## src/rtl/alu_pkg.sv

```systemverilog
// Shared types and sizing for the ALU issue path: op encoding, response record
// and the per-op tracking record carried through the latency pipe.
package alu_pkg;

  localparam int IN_WL   = 15;
  localparam int OUT_WL  = 16;
  localparam int ALU_LAT = 2;
  localparam int DEPTH   = 4;
  localparam int TAG_W   = 4;
  localparam int PTR_W   = (DEPTH > 1) ? $clog2(DEPTH) : 1;
  localparam int CNT_W   = $clog2(DEPTH + 1);

  typedef enum logic [1:0] {
    ALU_ADD = 2'b00,
    ALU_SUB = 2'b01,
    ALU_MUL = 2'b10,
    ALU_DIV = 2'b11
  } alu_op_e;

  typedef struct packed {
    logic [TAG_W-1:0]         tag;
    alu_op_e                  op;
    logic signed [OUT_WL-1:0] r;
    logic                     err;
  } alu_rsp_t;

  typedef struct packed {
    logic             vld;
    logic [TAG_W-1:0] tag;
    alu_op_e          op;
    logic             dz;
  } alu_trk_t;

  function automatic logic is_div_zero(alu_op_e op, logic [IN_WL-1:0] b);
    return (op == ALU_DIV) && (b == '0);
  endfunction

endpackage

```

## src/rtl/alu_op_issuer_if.sv

```systemverilog
// Request, ALU and response buses of the op issuer; the issuer side uses the
// master modport, the host/ALU environment the slave modport.
interface alu_op_issuer_if;
  import alu_pkg::*;

  logic              req_valid_i;
  logic              req_ready_o;
  alu_op_e           req_op_i;
  logic [IN_WL-1:0]  req_a_i;
  logic [IN_WL-1:0]  req_b_i;
  logic [TAG_W-1:0]  req_tag_i;

  logic              alu_vld_o;
  alu_op_e           alu_cmd_o;
  logic [IN_WL-1:0]  alu_a_o;
  logic [IN_WL-1:0]  alu_b_o;
  logic [OUT_WL-1:0] alu_r_i;

  logic              rsp_valid_o;
  logic              rsp_ready_i;
  logic [TAG_W-1:0]  rsp_tag_o;
  alu_op_e           rsp_op_o;
  logic [OUT_WL-1:0] rsp_r_o;
  logic              rsp_err_o;

  logic              busy_o;

  modport master (
    input  req_valid_i, req_op_i, req_a_i, req_b_i, req_tag_i,
    output req_ready_o,
    output alu_vld_o, alu_cmd_o, alu_a_o, alu_b_o,
    input  alu_r_i,
    output rsp_valid_o, rsp_tag_o, rsp_op_o, rsp_r_o, rsp_err_o,
    input  rsp_ready_i,
    output busy_o
  );

  modport slave (
    output req_valid_i, req_op_i, req_a_i, req_b_i, req_tag_i,
    input  req_ready_o,
    input  alu_vld_o, alu_cmd_o, alu_a_o, alu_b_o,
    output alu_r_i,
    input  rsp_valid_o, rsp_tag_o, rsp_op_o, rsp_r_o, rsp_err_o,
    output rsp_ready_i,
    input  busy_o
  );

endinterface

```

## src/rtl/alu_rsp_fifo.sv

```systemverilog
// In-order response FIFO; head entry is presented combinationally and a push
// into a full FIFO is accepted when the same cycle also pops.
module alu_rsp_fifo
  import alu_pkg::*;
(
  input  logic             clk_i,
  input  logic             rstb,
  input  logic             push,
  input  alu_rsp_t         push_data,
  input  logic             pop,
  output alu_rsp_t         pop_data,
  output logic             full,
  output logic             empty,
  output logic [CNT_W-1:0] count
);

  alu_rsp_t         mem [DEPTH];
  logic [PTR_W-1:0] wr_ptr;
  logic [PTR_W-1:0] rd_ptr;
  logic             do_push;
  logic             do_pop;

  assign empty    = (count == '0);
  assign full     = (count == CNT_W'(DEPTH));
  assign do_pop   = pop && !empty;
  assign do_push  = push && (!full || do_pop);
  assign pop_data = mem[rd_ptr];

  // Power-of-two depth lets the pointers wrap by plain overflow.
  always_ff @(posedge clk_i) begin
    if (!rstb) begin
      wr_ptr <= '0;
      rd_ptr <= '0;
      count  <= '0;
      for (int i = 0; i < DEPTH; i++) mem[i] <= '0;
    end else begin
      if (do_push) begin
        mem[wr_ptr] <= push_data;
        wr_ptr      <= wr_ptr + PTR_W'(1);
      end
      if (do_pop) rd_ptr <= rd_ptr + PTR_W'(1);
      case ({do_push, do_pop})
        2'b10:   count <= count + CNT_W'(1);
        2'b01:   count <= count - CNT_W'(1);
        default: count <= count;
      endcase
    end
  end

endmodule

```

## src/rtl/alu_op_issuer.sv

```systemverilog
// Issues tagged ops to the ALU, tracks them for the fixed ALU latency and
// queues results in order; a credit counter keeps the response FIFO from overflowing.
module alu_op_issuer
  import alu_pkg::*;
(
  input  logic            clk_i,
  input  logic            rstb,
  alu_op_issuer_if.master bus
);

  logic [CNT_W-1:0] cnt;
  logic             accept;
  logic             pop;
  alu_trk_t         issue_q;
  alu_trk_t         pipe_q [ALU_LAT];
  alu_trk_t         exit_q;
  alu_rsp_t         push_data;
  alu_rsp_t         head;
  logic             fifo_full;
  logic             fifo_empty;
  logic [CNT_W-1:0] fifo_count;

  assign bus.req_ready_o = (cnt < CNT_W'(DEPTH));
  assign accept          = bus.req_valid_i && bus.req_ready_o;
  assign pop             = bus.rsp_valid_o && bus.rsp_ready_i;
  assign bus.busy_o      = (cnt != '0);

  // One credit per op from acceptance until its response is popped.
  always_ff @(posedge clk_i) begin
    if (!rstb) begin
      cnt <= '0;
    end else if (accept && !pop) begin
      cnt <= cnt + CNT_W'(1);
    end else if (!accept && pop) begin
      cnt <= cnt - CNT_W'(1);
    end
  end

  // The issue register doubles as the head of the tracking pipe, so its exit
  // lines up with the cycle in which the ALU result is valid.
  always_ff @(posedge clk_i) begin
    if (!rstb) begin
      bus.alu_cmd_o <= ALU_ADD;
      bus.alu_a_o   <= '0;
      bus.alu_b_o   <= '0;
      issue_q       <= '0;
      for (int i = 0; i < ALU_LAT; i++) pipe_q[i] <= '0;
    end else begin
      issue_q.vld <= accept;
      if (accept) begin
        bus.alu_cmd_o <= bus.req_op_i;
        bus.alu_a_o   <= bus.req_a_i;
        bus.alu_b_o   <= bus.req_b_i;
        issue_q.tag   <= bus.req_tag_i;
        issue_q.op    <= bus.req_op_i;
        issue_q.dz    <= is_div_zero(bus.req_op_i, bus.req_b_i);
      end
      pipe_q[0] <= issue_q;
      for (int i = 1; i < ALU_LAT; i++) pipe_q[i] <= pipe_q[i-1];
    end
  end

  assign bus.alu_vld_o = issue_q.vld;
  assign exit_q        = pipe_q[ALU_LAT-1];

  always_comb begin
    push_data     = '0;
    push_data.tag = exit_q.tag;
    push_data.op  = exit_q.op;
    push_data.r   = exit_q.dz ? '0 : $signed(bus.alu_r_i);
    push_data.err = exit_q.dz;
  end

  alu_rsp_fifo u_fifo (
    .clk_i     (clk_i),
    .rstb      (rstb),
    .push      (exit_q.vld),
    .push_data (push_data),
    .pop       (pop),
    .pop_data  (head),
    .full      (fifo_full),
    .empty     (fifo_empty),
    .count     (fifo_count)
  );

  assign bus.rsp_valid_o = !fifo_empty;
  assign bus.rsp_tag_o   = head.tag;
  assign bus.rsp_op_o    = head.op;
  assign bus.rsp_r_o     = head.r;
  assign bus.rsp_err_o   = head.err;

  // Credits must make a push into a full FIFO impossible unless it also pops.
  a_push_room: assert property (@(posedge clk_i) disable iff (!rstb)
    !(fifo_full && exit_q.vld && !pop));
  a_count_le_cnt: assert property (@(posedge clk_i) disable iff (!rstb)
    fifo_count <= cnt);

endmodule
```

## src/flat_wrapper.sv

```systemverilog
// flat-port wrapper written by rule: the top's interface ports become plain ports
module alu_op_issuer_flat import alu_pkg::*;
  (clk_i, rstb, bus_req_valid_i, bus_req_op_i, bus_req_a_i, bus_req_b_i, bus_req_tag_i, bus_req_ready_o, bus_alu_vld_o, bus_alu_cmd_o, bus_alu_a_o, bus_alu_b_o, bus_alu_r_i, bus_rsp_valid_o, bus_rsp_tag_o, bus_rsp_op_o, bus_rsp_r_o, bus_rsp_err_o, bus_rsp_ready_i, bus_busy_o);
  alu_op_issuer_if bus_i ();
  input  logic clk_i;
  input  logic rstb;
  input wire logic [$bits(bus_i.req_valid_i)-1:0] bus_req_valid_i;
  input wire logic [$bits(bus_i.req_op_i)-1:0] bus_req_op_i;
  input wire logic [$bits(bus_i.req_a_i)-1:0] bus_req_a_i;
  input wire logic [$bits(bus_i.req_b_i)-1:0] bus_req_b_i;
  input wire logic [$bits(bus_i.req_tag_i)-1:0] bus_req_tag_i;
  output wire logic [$bits(bus_i.req_ready_o)-1:0] bus_req_ready_o;
  output wire logic [$bits(bus_i.alu_vld_o)-1:0] bus_alu_vld_o;
  output wire logic [$bits(bus_i.alu_cmd_o)-1:0] bus_alu_cmd_o;
  output wire logic [$bits(bus_i.alu_a_o)-1:0] bus_alu_a_o;
  output wire logic [$bits(bus_i.alu_b_o)-1:0] bus_alu_b_o;
  input wire logic [$bits(bus_i.alu_r_i)-1:0] bus_alu_r_i;
  output wire logic [$bits(bus_i.rsp_valid_o)-1:0] bus_rsp_valid_o;
  output wire logic [$bits(bus_i.rsp_tag_o)-1:0] bus_rsp_tag_o;
  output wire logic [$bits(bus_i.rsp_op_o)-1:0] bus_rsp_op_o;
  output wire logic [$bits(bus_i.rsp_r_o)-1:0] bus_rsp_r_o;
  output wire logic [$bits(bus_i.rsp_err_o)-1:0] bus_rsp_err_o;
  input wire logic [$bits(bus_i.rsp_ready_i)-1:0] bus_rsp_ready_i;
  output wire logic [$bits(bus_i.busy_o)-1:0] bus_busy_o;
  assign bus_i.req_valid_i = bus_req_valid_i;
  assign bus_i.req_op_i = bus_req_op_i;
  assign bus_i.req_a_i = bus_req_a_i;
  assign bus_i.req_b_i = bus_req_b_i;
  assign bus_i.req_tag_i = bus_req_tag_i;
  assign bus_req_ready_o = bus_i.req_ready_o;
  assign bus_alu_vld_o = bus_i.alu_vld_o;
  assign bus_alu_cmd_o = bus_i.alu_cmd_o;
  assign bus_alu_a_o = bus_i.alu_a_o;
  assign bus_alu_b_o = bus_i.alu_b_o;
  assign bus_i.alu_r_i = bus_alu_r_i;
  assign bus_rsp_valid_o = bus_i.rsp_valid_o;
  assign bus_rsp_tag_o = bus_i.rsp_tag_o;
  assign bus_rsp_op_o = bus_i.rsp_op_o;
  assign bus_rsp_r_o = bus_i.rsp_r_o;
  assign bus_rsp_err_o = bus_i.rsp_err_o;
  assign bus_i.rsp_ready_i = bus_rsp_ready_i;
  assign bus_busy_o = bus_i.busy_o;
  alu_op_issuer u_core (.clk_i(clk_i), .rstb(rstb), .bus(bus_i));
endmodule
```

## config.mk

```make
export PLATFORM = ihp-sg13g2
export DESIGN_NAME = alu_op_issuer_flat
export DESIGN_NICKNAME = d
export VERILOG_FILES = /design/src/rtl/alu_pkg.sv /design/src/rtl/alu_op_issuer_if.sv /design/src/rtl/alu_rsp_fifo.sv /design/src/rtl/alu_op_issuer.sv /design/src/flat_wrapper.sv
export SDC_FILE = /design/constraint.sdc
export NUM_CORES = 1
export LEC_CHECK = 0
export ABC_AREA = 1
export BUFFER_PORTS_ARGS = -buffer_cell sg13g2_buf_2
export CELL_PAD_IN_SITES_DETAIL_PLACEMENT = 1
export CELL_PAD_IN_SITES_GLOBAL_PLACEMENT = 1
export CORE_ASPECT_RATIO = 0.9
export CORE_MARGIN = 20
export CORE_UTILIZATION = 45
export CTS_CLUSTER_SIZE = 8
export DETAILED_ROUTE_END_ITERATION = 7
export GPL_ROUTABILITY_DRIVEN = 0
export PLACE_DENSITY = 0.93
export SLEW_MARGIN = 20
export SYNTH_ARGS = -nofsm -noshare
export SYNTH_HDL_FRONTEND = slang
export SYNTH_SLANG_ARGS = --single-unit
```

## constraint.sdc

```tcl
create_clock -name clk_i -period 1.3 [get_ports clk_i]
set_input_delay 0.195 -clock clk_i [delete_from_list [all_inputs] [get_ports clk_i]]
set_output_delay 0.195 -clock clk_i [all_outputs]
set_load 0.1 [all_outputs]
```

## ihp-sg13g2_excerpts/config.mk

```make
# Some lines of ihp-sg13g2/config.mk
# The design's config.mk overrides what is set with ?=.
export DONT_USE_CELLS += \
sg13g2_lgcp_1 \
sg13g2_sighold \
sg13g2_slgcp_1 \
sg13g2_dfrbp_2
export MIN_ROUTING_LAYER    ?= Metal2
export MAX_ROUTING_LAYER    ?= Metal5
```

## ihp-sg13g2_excerpts/tech.lef

```lef
# Some lines of ihp-sg13g2/lef/sg13g2_tech.lef
LAYER Metal1
  TYPE ROUTING ;
  DIRECTION HORIZONTAL ;
  PITCH 0.42 ;
  WIDTH 0.16 ;
END Metal1
LAYER Metal2
  TYPE ROUTING ;
  DIRECTION VERTICAL ;
  PITCH 0.48 ;
  WIDTH 0.20 ;
END Metal2
LAYER Metal3
  TYPE ROUTING ;
  DIRECTION HORIZONTAL ;
  PITCH 0.42 ;
  WIDTH 0.20 ;
END Metal3
LAYER Metal4
  TYPE ROUTING ;
  DIRECTION VERTICAL ;
  PITCH 0.48 ;
  WIDTH 0.20 ;
END Metal4
LAYER Metal5
  TYPE ROUTING ;
  DIRECTION HORIZONTAL ;
  PITCH 0.42 ;
  WIDTH 0.20 ;
END Metal5
# Some lines of ihp-sg13g2/lef/sg13g2_stdcell.lef
SITE CoreSite
  CLASS CORE ;
  SIZE 0.48 BY 3.78 ;
END CoreSite
```

## ihp-sg13g2_excerpts/setRC.tcl

```tcl
# Some lines of ihp-sg13g2/setRC.tcl
# Resistance in kohm and capacitance in pF, per um of wire. Final timing uses extracted values instead.
set_layer_rc -layer Metal2 -resistance 2.53519E-03 -capacitance 1.69121E-04
set_layer_rc -layer Metal3 -resistance 1.54329E-03 -capacitance 1.82832E-04
set_layer_rc -layer Metal4 -resistance 6.31424E-04 -capacitance 1.66454E-04
set_layer_rc -layer Metal5 -resistance 6.84051E-04 -capacitance 8.57431E-05
set_wire_rc -signal -resistance 2.07259E-03 -capacitance 1.73072E-04
set_wire_rc -clock -resistance 2.48603E-03 -capacitance 1.44812E-04
```

## ihp-sg13g2_excerpts/cells.lib

```liberty
/* An excerpt, not the whole library; the values are those that the flow read. Cells: for some kinds
   of gate, the type with the most total area after synthesis of the first run. It also covers part
   of the worst setup path after layout of the first run. Delay tables are given for some arcs of
   that path. Of an arc's conditions, only those that set its delay on the path are kept. The other
   tables are samples, cut to their first index points. Other cells, attributes and tables are
   omitted. */
/* ihp-sg13g2/lib/sg13g2_stdcell_typ_1p20V_25C.lib */
library (sg13g2_stdcell_typ_1p20V_25C) {
  delay_model : table_lookup;
  capacitive_load_unit (1,pf);
  leakage_power_unit : "1pW";
  time_unit : "1ns";
  voltage_unit : "1V";
  nom_temperature : 25;
  nom_voltage : 1.2;
  operating_conditions (sg13g2_stdcell_typ_1p20V_25C) {
    process : 1;
    temperature : 25;
    voltage : 1.2;
  }
  lu_table_template (TIMING_DELAY_7x7ds1) {
    variable_1 : input_net_transition;
    variable_2 : total_output_net_capacitance;
  }
  power_lut_template (passive_POWER_7x1ds1) {
    variable_1 : input_transition_time;
  }
  cell (sg13g2_a22oi_1) {
    area : 10.8486;
    pin (Y) {
      direction : "output";
      function : "!((A1*A2)+(B1*B2))";
      max_capacitance : 0.3;
      timing () {
        related_pin : "A1";
        timing_sense : negative_unate;
        timing_type : combinational;
        when : "(A2 * B1)";
        cell_rise (TIMING_DELAY_7x7ds1) {
          index_1 ("0.0186, 0.0966, 0.174, 0.3294, 0.6408, 1.263, 2.5074");
          index_2 ("0.001, 0.0234, 0.039, 0.0648, 0.108, 0.18, 0.3");
          values ( \
            "0.0540753, 0.18555, 0.275741, 0.42466, 0.673304, 1.08868, 1.77972", \
            "0.082028, 0.218856, 0.30942, 0.458536, 0.708053, 1.12288, 1.8149", \
            "0.0986505, 0.246579, 0.337953, 0.48735, 0.737021, 1.15301, 1.84438", \
            "0.11957, 0.295256, 0.392474, 0.545019, 0.79541, 1.21098, 1.90293", \
            "0.143134, 0.372397, 0.485575, 0.65223, 0.911946, 1.33081, 2.02332", \
            "0.166266, 0.481339, 0.623826, 0.822824, 1.11447, 1.55669, 2.25885", \
            "0.194289, 0.6241, 0.817698, 1.07641, 1.43095, 1.94219, 2.70033" \
          );
        }
      }
    }
    pin (A1) {
      direction : "input";
      capacitance : 0.00310361;
      rise_capacitance : 0.00308057;
      fall_capacitance : 0.00312665;
    }
    pin (A2) {
      direction : "input";
      capacitance : 0.00309569;
      rise_capacitance : 0.00314706;
      fall_capacitance : 0.00304433;
    }
    pin (B1) {
      direction : "input";
      capacitance : 0.00303787;
      rise_capacitance : 0.00317505;
      fall_capacitance : 0.0029007;
    }
    pin (B2) {
      direction : "input";
      capacitance : 0.00301539;
      rise_capacitance : 0.00307879;
      fall_capacitance : 0.002952;
    }
  }
  cell (sg13g2_buf_8) {
    area : 23.5872;
    pin (X) {
      direction : "output";
      function : "A";
      max_capacitance : 2.4;
      timing () {
        related_pin : "A";
        timing_sense : positive_unate;
        timing_type : combinational;
        cell_rise (TIMING_DELAY_7x7ds1) {
          index_1 ("0.0186, 0.0966, 0.174, 0.3294, 0.6408, 1.263, 2.5074");
          index_2 ("0.001, 0.1872, 0.312, 0.5184, 0.864, 1.44, 2.4");
          values ( \
            "0.0558704, 0.128711, 0.172578, 0.244419, 0.365035, 0.565099, 0.898737", \
            "0.0936785, 0.167695, 0.211413, 0.283443, 0.403843, 0.604508, 0.938082", \
            "0.118276, 0.194256, 0.23788, 0.309986, 0.430223, 0.630608, 0.964049", \
            "0.153844, 0.234287, 0.277558, 0.348997, 0.468887, 0.668695, 1.00243", \
            "0.202884, 0.292883, 0.335451, 0.406911, 0.526009, 0.725633, 1.05896", \
            "0.269509, 0.377137, 0.419155, 0.489546, 0.608051, 0.806617, 1.13888", \
            "0.359444, 0.487487, 0.536873, 0.606497, 0.725066, 0.923544, 1.25452" \
          );
        }
      }
    }
    pin (A) {
      direction : "input";
      capacitance : 0.00856578;
      rise_capacitance : 0.00870885;
      fall_capacitance : 0.00842272;
    }
  }
  cell (sg13g2_dfrbpq_1) {
    area : 48.9888;
    cell_leakage_power : 510.516;
    pin (Q) {
      direction : "output";
      function : "IQ";
      max_capacitance : 0.3;
    }
    pin (CLK) {
      direction : "input";
      capacitance : 0.00276968;
      rise_capacitance : 0.00296935;
      fall_capacitance : 0.00253673;
      internal_power () {
        rise_power (passive_POWER_7x1ds1) {
          index_1 ("0.0186, 0.0966, 0.174");
          values ( \
            "0.0110468, 0.0106605, 0.0106869" \
          );
        }
      }
    }
    pin (D) {
      direction : "input";
      capacitance : 0.00141962;
      rise_capacitance : 0.00140953;
      fall_capacitance : 0.00142972;
    }
    pin (RESET_B) {
      direction : "input";
      capacitance : 0.00508666;
      rise_capacitance : 0.00509659;
      fall_capacitance : 0.00507838;
    }
    ff (IQ,IQN) {
      clear : "RESET_B'";
      clocked_on : "CLK";
      next_state : "D";
    }
  }
  cell (sg13g2_dfrbpq_2) {
    area : 50.8032;
    pin (Q) {
      direction : "output";
      function : "IQ";
      max_capacitance : 0.6;
      timing () {
        related_pin : "CLK";
        timing_sense : non_unate;
        timing_type : rising_edge;
        cell_rise (TIMING_DELAY_7x7ds1) {
          index_1 ("0.0186, 0.0966, 0.174, 0.3294, 0.6408, 1.263, 2.5074");
          index_2 ("0.001, 0.0468, 0.078, 0.1296, 0.216, 0.36, 0.6");
          values ( \
            "0.167479, 0.239245, 0.282804, 0.354412, 0.474129, 0.673521, 1.006", \
            "0.205028, 0.276785, 0.320311, 0.392013, 0.511729, 0.711206, 1.04357", \
            "0.230715, 0.302456, 0.345941, 0.417511, 0.537241, 0.736556, 1.0695", \
            "0.269105, 0.340814, 0.384362, 0.455974, 0.575667, 0.774967, 1.10725", \
            "0.3243, 0.396061, 0.439583, 0.511148, 0.630938, 0.830225, 1.16242", \
            "0.400433, 0.47233, 0.515871, 0.587529, 0.707205, 0.906748, 1.23883", \
            "0.502744, 0.575123, 0.618683, 0.690349, 0.810033, 1.00941, 1.34157" \
          );
        }
      }
    }
    pin (CLK) {
      direction : "input";
      capacitance : 0.00277906;
      rise_capacitance : 0.00297907;
      fall_capacitance : 0.00254571;
    }
    pin (D) {
      direction : "input";
      capacitance : 0.00142328;
      rise_capacitance : 0.00141333;
      fall_capacitance : 0.00143324;
    }
    pin (RESET_B) {
      direction : "input";
      capacitance : 0.00513072;
      rise_capacitance : 0.00514108;
      fall_capacitance : 0.00512209;
    }
    ff (IQ,IQN) {
      clear : "RESET_B'";
      clocked_on : "CLK";
      next_state : "D";
    }
  }
  cell (sg13g2_nand2_1) {
    area : 7.2576;
    cell_leakage_power : 81.2456;
    pin (Y) {
      direction : "output";
      function : "!(A*B)";
      max_capacitance : 0.3;
    }
    pin (A) {
      direction : "input";
      capacitance : 0.00288593;
      rise_capacitance : 0.00292764;
      fall_capacitance : 0.00284422;
    }
    pin (B) {
      direction : "input";
      capacitance : 0.00297812;
      rise_capacitance : 0.00309603;
      fall_capacitance : 0.0028602;
    }
  }
  cell (sg13g2_o21ai_1) {
    area : 9.072;
    cell_leakage_power : 126.64;
    pin (Y) {
      direction : "output";
      function : "!((A1+A2)*B1)";
      max_capacitance : 0.3;
    }
    pin (A1) {
      direction : "input";
      capacitance : 0.00337155;
      rise_capacitance : 0.00346418;
      fall_capacitance : 0.00327892;
    }
    pin (A2) {
      direction : "input";
      capacitance : 0.0033406;
      rise_capacitance : 0.00352754;
      fall_capacitance : 0.00315366;
    }
    pin (B1) {
      direction : "input";
      capacitance : 0.00320963;
      rise_capacitance : 0.00329962;
      fall_capacitance : 0.00311964;
    }
  }
}
```

# Cells and area after synthesis of the first run, for the excerpt's cell types
[synth_cell_usage] cell="dfrbpq_1" count=158 total_area_um2=7740.2
[synth_cell_usage] cell="nand2_1" count=159 total_area_um2=1154.0
[synth_cell_usage] cell="o21ai_1" count=114 total_area_um2=1034.2
[synth_cell_usage] cell="a22oi_1" count=29 total_area_um2=314.6
[synth_cell_usage] cell="buf_8" count=4 total_area_um2=94.3
[synth_cell_usage] cell="other types (18)" count=301 total_area_um2=2405.9
[synth_cell_usage] cell="total" count=765 total_area_um2=12743.2

# Slew, load and delay along the final worst setup path of the first run
# Extracted parasitics: loads include the wires, and delays are computed at the effective capacitance, not at the whole load.
[layout_launch] path_kind="flip-flop to output port" launch_clk_at_ns=0.3862
[layout_arcs] cell="dfrbpq_2" pins="CLK to Q" edges="rise to rise" wire_delay_in_ns=0.0000 in_slew_ns=0.0341 load_cap_pF=0.0430 cell_delay_ns=0.2405
[layout_arcs] cell="buf_8" pins="A to X" edges="rise to rise" wire_delay_in_ns=0.0005 in_slew_ns=0.0969 load_cap_pF=0.0897 cell_delay_ns=0.1282
[layout_arcs] cell="buf_8" pins="A to X" edges="rise to rise" wire_delay_in_ns=0.0018 in_slew_ns=0.0581 load_cap_pF=0.0497 cell_delay_ns=0.0941
[layout_arcs] cell="a21oi_1" pins="A1 to Y" edges="rise to fall" wire_delay_in_ns=0.0004 in_slew_ns=0.0381 load_cap_pF=0.0107 cell_delay_ns=0.0892
[layout_arcs] cell="a22oi_1" pins="A1 to Y" edges="fall to rise" wire_delay_in_ns=0.0002 in_slew_ns=0.0825 load_cap_pF=0.0238 cell_delay_ns=0.2148
[layout_arcs] cell="buf_16" pins="A to X" edges="rise to rise" wire_delay_in_ns=0.0004 in_slew_ns=0.2282 load_cap_pF=0.1077 cell_delay_ns=0.1516
[layout_path_end] arrival_ns=1.3110 required_ns=1.1050 setup_slack_ns=-0.2060

==> flow_summary_export.csv, run 1 <==
group,metric,value,unit
drt,wl_metal3,15.47,mm
critical_path,ff_to_ff_setup_slack,-0.09,ns
final_layout,design_area,18540,sq um
floorplan,chipWidth,217.4,um
grt,grt-ovfl-total,0,
place,buffer_ports.inserted,114,
logic_synthesis,synthFlopType,"sg13g2_dfrbpq_1",
clock_network,clk_pin_slew,0.03,ns
timing,unrepaired_setup_endpoints_after_global_routing,"true",
timing,maxSlewHeadroom,0.8924,
floorplan,initial_utilization,0.4643,
logic_synthesis,synth_cell_type_count,23,
clock_network,ctsLongestPathBuffers,3,
place,placement.setup.worst_slack,-0.008787,ns
timing,maxClockFrequency,0.6640,GHz
logic_synthesis,synth_largest_area_cell,"sg13g2_dfrbpq_1",
timing,final_critical_path_time_including_i_o_delays_and_setup,1.506,ns
drt,finalWirelength,40.73,mm
critical_path,critPathLaunchType,"flip-flop",
logic_synthesis,synth_compound_gate_area_share,0.1807,
timing,setup_viol_count_final,37,
logic_synthesis,yosysWarnings,1,
floorplan,standard_cell_row_count,41,
critical_path,critical_path_fanout_max,8,
drt,metal2_wl,22.04,mm
logic_synthesis,postSynthRegisterBits,158,
status,failed_checks,"fanout limit, setup timing",
final_layout,insertedDiodeCount,0,
drt,drtAntennaViolNets,0,
final_layout,layout-drive-gt1-share,0.2370,
final_layout,instances_no_fill,1156,
place,detailed_place_hpwl,22.65,mm
logic_synthesis,dominant_combinational_cell_family_by_area_after_synthesis,"compound AO/OA/AOI/OAI gates",
final_layout,layout.nets,1212,
floorplan,well_tap_count,0,
drt,drtPass1Iterations,5,
floorplan,num_io_pins,115,
flow_run,max_cap_viol_count,0,
place,place_inst,1068,
logic_synthesis,synthCells,765,
power_and_ir_drop,worst_ir_drop_vdd,66.68,mV
clock_network,cts_root_buffer,"sg13g2_buf_8",
critical_path,critPathCaptureType,"primary output",
timing,period_share,1.158,
hold_path,timing.hold.worst.class,"input pin to flip-flop",
status,status,"complete, but fails checks",
drt,wl_per_cell,35.23,um
logic_synthesis,netlist_top_cells_area,"sg13g2_dfrbpq_1 61%, sg13g2_nand2_1 9.1%, sg13g2_o21ai_1 8.1%",
power_and_ir_drop,power-per-cell-area,894.8,nW/um^2
timing,finClkSkew,0.02327,ns
grt,grt_antenna_before_repair,0,
logic_synthesis,ys_seq_area_frac,0.6074,
logic_synthesis,area_share_of_and_or_nand_nor_cells_after_synthesis,0.1388,
timing,max_fanout_violation_count,1,
final_layout,mostFrequentLayoutCell,"sg13g2_tiehi",
floorplan,core_area,27450,sq um
clock_network,clk-insertion-delay-late,0.39,ns
final_layout,layout_common_cells,"158 x sg13g2_tiehi, 154 x sg13g2_dfrbpq_1, 131 x sg13g2_nand2_1, 114 x sg13g2_o21ai_1, 108 x sg13g2_buf_2",
grt,vias_in_the_first_global_route,7049,
floorplan,die_height,199.7,um
clock_network,clock_sinks,158,
power_and_ir_drop,leak_pwr,582.6,nW
timing,timing.final.max_slew_violations,0,
logic_synthesis,yosys.area_share.xor_xnor,0.002278,
timing,final_hold_viol_count,0,
critical_path,crit_required,1.11,ns
timing,worst_pin_slew,0.2697,ns
timing,setup_tns,-3.820,ns
clock_network,tritoncts,"built",
logic_synthesis,post-synth-top-area-fraction,0.6074,
grt,grt_first_pass_wirelength,54.25,mm
clock_network,ctsHtreeMaxLevel,5,
floorplan,design.die.area,43400,sq um
logic_synthesis,mappedNetlistArea,12740,sq um
clock_network,numCtsBuffers,49,
logic_synthesis,avgSynthCellArea,16.66,sq um
grt,pin_count_of_the_biggest_net_entering_global_routing,17,
critical_path,critical_path_type,"flip-flop to primary output",
drt,drtIter0Drc,570,
final_layout,layout-area-overhead-vs-synth,45.47,%
critical_path,arrival,1.31,ns
place,placement_stage_cell_area,16030,sq um
drt,dr_total_vias,7209,
drt,metal4WireLength,3.192,mm
power_and_ir_drop,fin_total_pwr,16.59,mW
logic_synthesis,synth.mux.area_fraction,0,
timing,final_critical_path_setup_slack,-0.2060,ns
grt,grtUsageTotal,0.1111,
drt,post_drt_via_cell_ratio,6.236,
drt,drc_errors,0,
flip-flops by register name (all words and copies together), names as in the netlist, 3 cells and up, named ones only:
register             count
u_core.u_fifo.count      3
u_core.u_fifo.mem       92
u_core.bus.alu_a_o      15
u_core.cnt               3
u_core.bus.alu_b_o      15
u_core.issue_q           5
u_core.pipe_q           16
cells in the mapped netlist, drive strengths merged, types with 6 or more instances:
library cell  instances
nor3                  6
nand3                 6
nor2                 28
a21oi               104
nor2b                 9
dfrbpq              158
buf                  47
inv                  83
o21ai               114
a22oi                29
nand2               172
final timing paths:
check,endpoint,from,depth (start not counted)
setup / recovery,bus_rsp_tag_o[0],flip-flop,5
hold reg to reg,u_core.pipe_q[0][12],u_core.pipe_q[0][4],2
hold / removal,u_core.bus.alu_a_o[13],bus_req_a_i[13],3
setup reg to reg,u_core.u_fifo.mem[3][19],u_core.u_fifo.count[0],9
cells by family (layout without fill, tap and decap cells):
kind of cell,count (synthesis),after routing
AOI/OAI and AO/OA,247,247
xor gates and xnor gates,2,2
buffers and inverters,130,364
DFF,158,158
other,1,158
and+or+nand+nor,227,227
per-stage QoR:
step / utilization / hold slack (ns)
finish: 0.6754 / 0.002870
global route: 0.6754 / 0.002991
CTS: 0.6616 / 0.0005568
detailed placement: 0.5839 / 0.2486
global placement: 0.5839 / 0.2434
floorplan: - / 0.2412
power by group:
group	internal (mW)	total, mW	switching (mW)
Sequential	7.11	7.30	0.193
Clock	3.66	5.45	1.79
Combinational	1.33	3.84	2.51
routing by layer:
layer,up-vias,global-route usage,share of wire
Metal5,-,0,0.00071
Metal4,8,0.007135,0.078
Metal1,3277,-,-
Metal2,3538,0.3043,0.54
Metal3,386,0.1533,0.38
worst max-delay path, stage by stage (launching register included):
cell,delay [ns]
sg13g2_dfrbpq_2,0.24
sg13g2_buf_8,0.13
sg13g2_buf_8,0.09
sg13g2_a21oi_1,0.09
sg13g2_a22oi_1,0.21
sg13g2_buf_16,0.15
area by class of cell:
cell class | count | area (sq um)
inverter | 83 | 468.1
tie | 158 | 1147
clock inverter | 2 | 10.89
sequential | 158 | 7747
timing repair buffer | 230 | 3415
multi-input combinational | 476 | 4248
clock buffer | 49 | 1504
fill | 1701 | 8911
timing repair:
item | 4_1_cts | 5_1_grt
setup buffers | 1 | 18
hold buffers | 16 | 3
gates resized for setup | 61 | 39
pin swaps | 18 | 19
endpoints found under the hold margin | 16 | 5
setup endpoints to repair | 26 | 78
(Power assumes the default switching activity.)
==> inputs of run 2 (changes only) <==
Settings changed: SETUP_SLACK_MARGIN set to 0.3.
==> run 2 against run 1 <==
  * The flow still finishes with violations (fanout limit, setup timing)
  * Clock power grew 4.2%
  * Worst setup slack lost 0.068 ns
  * Fmax shrank 4.3%
  * Via count grew 21%
  * Clock-buffer cell count grew 2
  * Sequential cell count is the same
  * Worst hold slack lost 0.0011 ns
  * Global-route usage grew 3.3 points
  * Critical path type unchanged
  * Critical endpoint is now bus_rsp_r_o[0]
  * Highest routed layer unchanged
==> flow_summary_export.csv, run 2 (synthesis gave the netlist of run 1 again) <==
group,metric,value,unit
status,status,"complete, but fails checks",
status,failed_checks,"fanout limit, setup timing",
drt,metal4WireLength,7.155,mm
timing,maxClockFrequency,0.6354,GHz
grt,pin_count_of_the_biggest_net_entering_global_routing,17,
final_layout,register_bank_with_the_most_flops,"u_core.u_fifo.mem",
floorplan,well_tap_count,0,
grt,metal3_usage,0.1854,
clock_network,tritoncts,"built",
drt,post_drt_via_cell_ratio,6.982,
timing,finClkSkew,0.01406,ns
drt,metal2_wl,29.40,mm
power_and_ir_drop,worst_ir_drop_vdd,11.99,mV
clock_network,clk-insertion-delay-late,0.39,ns
drt,wl_metal3,20.67,mm
final_layout,layout-area-overhead-vs-synth,67.18,%
grt,grt_busiest_layer,"Metal2",
floorplan,design.die.area,43400,sq um
power_and_ir_drop,combinational_fraction_of_design_power,0.294,
critical_path,crit_required,1.11,ns
power_and_ir_drop,power-per-cell-area,867.5,nW/um^2
timing,setup_viol_count_final,94,
final_layout,layout.nets,1299,
drt,drtAntennaViolNets,0,
critical_path,critical_path_type,"flip-flop to primary output",
final_layout,largest_register_ffs,92,
power_and_ir_drop,p_int,13.12,mW
drt,wl_per_cell,46.00,um
timing,final_critical_path_setup_slack,-0.2737,ns
timing,final_hold_viol_count,0,
critical_path,path_cells,"buf_8 -> buf_8 -> a21oi_1 -> a22oi_1 -> buf_16",
clock_network,clock_sinks,158,
place,detailed_place_hpwl,23.85,mm
grt,grt_antenna_before_repair,0,
critical_path,worst_path_largest_cell_delay,0.27,ns
floorplan,num_io_pins,115,
floorplan,initial_utilization,0.4643,
critical_path,arrival,1.38,ns
critical_path,critical_path_fanout_max,6,
drt,finalWirelength,57.27,mm
final_layout,finalCoreUtilization,0.7762,
grt,grt-ovfl-total,0,
critical_path,critPathLaunchType,"flip-flop",
timing,unrepaired_setup_endpoints_after_global_routing,"true",
timing,maxSlewHeadroom,0.8831,
grt,grtUsageTotal,0.1445,
power_and_ir_drop,power.clock.fraction,0.307,
power_and_ir_drop,power.switching_fraction,0.2901,
final_layout,reg.largest.list,"u_core.u_fifo.mem (92), u_core.pipe_q (16)",
grt,grt_first_pass_wirelength,68.37,mm
floorplan,standard_cell_row_count,41,
final_layout,mostFrequentLayoutCell,"sg13g2_tiehi",
timing,worst_pin_slew,0.2931,ns
clock_network,cts_root_buffer,"sg13g2_buf_8",
place,placement_stage_cell_area,16190,sq um
timing,timing.final.max_slew_violations,0,
power_and_ir_drop,total_switching_power,5.362,mW
clock_network,ctsHtreeMaxLevel,5,
hold_path,timing.hold.worst.class,"input pin to flip-flop",
final_layout,layout_common_cells,"158 x sg13g2_tiehi, 150 x sg13g2_dfrbpq_1, 114 x sg13g2_o21ai_1, 111 x sg13g2_buf_8, 95 x sg13g2_nand2_1",
timing,max_fanout_violation_count,1,
flow_run,max_cap_viol_count,0,
drt,dr_total_vias,8693,
drt,drtPass1Iterations,4,
drt,drc_errors,0,
final_layout,layout-drive-gt1-share,0.3679,
floorplan,core_area,27450,sq um
critical_path,critPathMostFrequentCell,"sg13g2_buf_8",
grt,metal4_usage,0.02089,
floorplan,chipWidth,217.4,um
floorplan,die_height,199.7,um
drt,drtIter0Drc,1006,
timing,final_critical_path_time_including_i_o_delays_and_setup,1.574,ns
power_and_ir_drop,share_seq_of_total_power,0.399,
place,placement.setup.worst_slack,-0.0004313,ns
power_and_ir_drop,fin_total_pwr,18.48,mW
clock_network,clk_pin_slew,0.03,ns
clock_network,ctsLongestPathBuffers,3,
final_layout,design_area,21310,sq um
power_and_ir_drop,leak_pwr,451.5,nW
grt,metal2_track_demand_over_resource_in_global_routing,0.4028,
timing,period_share,1.211,
clock_network,numCtsBuffers,49,
final_layout,insertedDiodeCount,0,
critical_path,critPathCaptureType,"primary output",
grt,vias_in_the_first_global_route,7836,
critical_path,slowest_stage,"sg13g2_dfrbpq_2",
place,buffer_ports.inserted,114,
==> run 2: worst max-delay path: cells and delay by family (launching register included) <==
kind | cells | cell delay (ns)
flip-flops | 1 | 0.27
AO/OA/AOI/OAI | 2 | 0.35
buffers and inverters | 3 | 0.37
==> run 2: power by group through the flow <==
stage	clock network [mW]	logic, mW	registers, mW
after floorplan	0	1.72	7.81
final	5.68	5.43	7.38
after global routing	5.82	5.59	7.40
after global placement	0	3.20	7.31
after CTS	5.41	4.29	7.31
after detailed placement	0	3.28	7.34
==> run 2: routing by layer <==
| layer | vias up | part of all wire |
|---|---|---|
| Metal1 | 3446 | - |
| Metal2 | 4445 | 0.51 |
| Metal3 | 795 | 0.36 |
| Metal4 | 7 | 0.12 |
| Metal5 | - | 0.00084 |
==> run 2: layout make-up <==
type	count	area (sq um)
Clock inverter	2	10.89
Tie cell	158	1147
Sequential cell	158	7755
Multi-Input combinational cell	476	4681
Clock buffer	51	1519
Inverter	83	508.0
Fill cell	1561	6144
Timing Repair Buffer	317	5686
==> run 2: path summary, 6_finish.rpt <==
kind | from | to | slack, ns | cells after the start
worst max register to register | u_core.u_fifo.count[0] | u_core.u_fifo.mem[2][4] | -0.15 | 13
worst min register to register | u_core.pipe_q[0][3] | u_core.pipe_q[0][11] | 0.29 | 2
worst max-delay path | flip-flop | bus_rsp_r_o[0] | -0.27 | 5
worst min-delay path | bus_req_a_i[2] | u_core.bus.alu_a_o[2] | 0.002 | 3
==> run 2: per-stage QoR <==
step                hold slack, ns    TNS [ns]  instances
finish                    0.001749      -8.442       1245
global route              -0.02539      -17.38       1245
CTS                      0.0001989      -3.384       1206
detailed placement          0.2473  -0.0004313       1074
global placement            0.2434           0       1074
floorplan                   0.2412           0        922
==> run 2: what timing repair did <==
action,CTS,global route
hold endpoints to repair,21,6
endpoints found under the setup margin,176,175
hold buffers,21,5
pin swaps,61,74
setup buffers,58,34
gates resized for setup,229,150
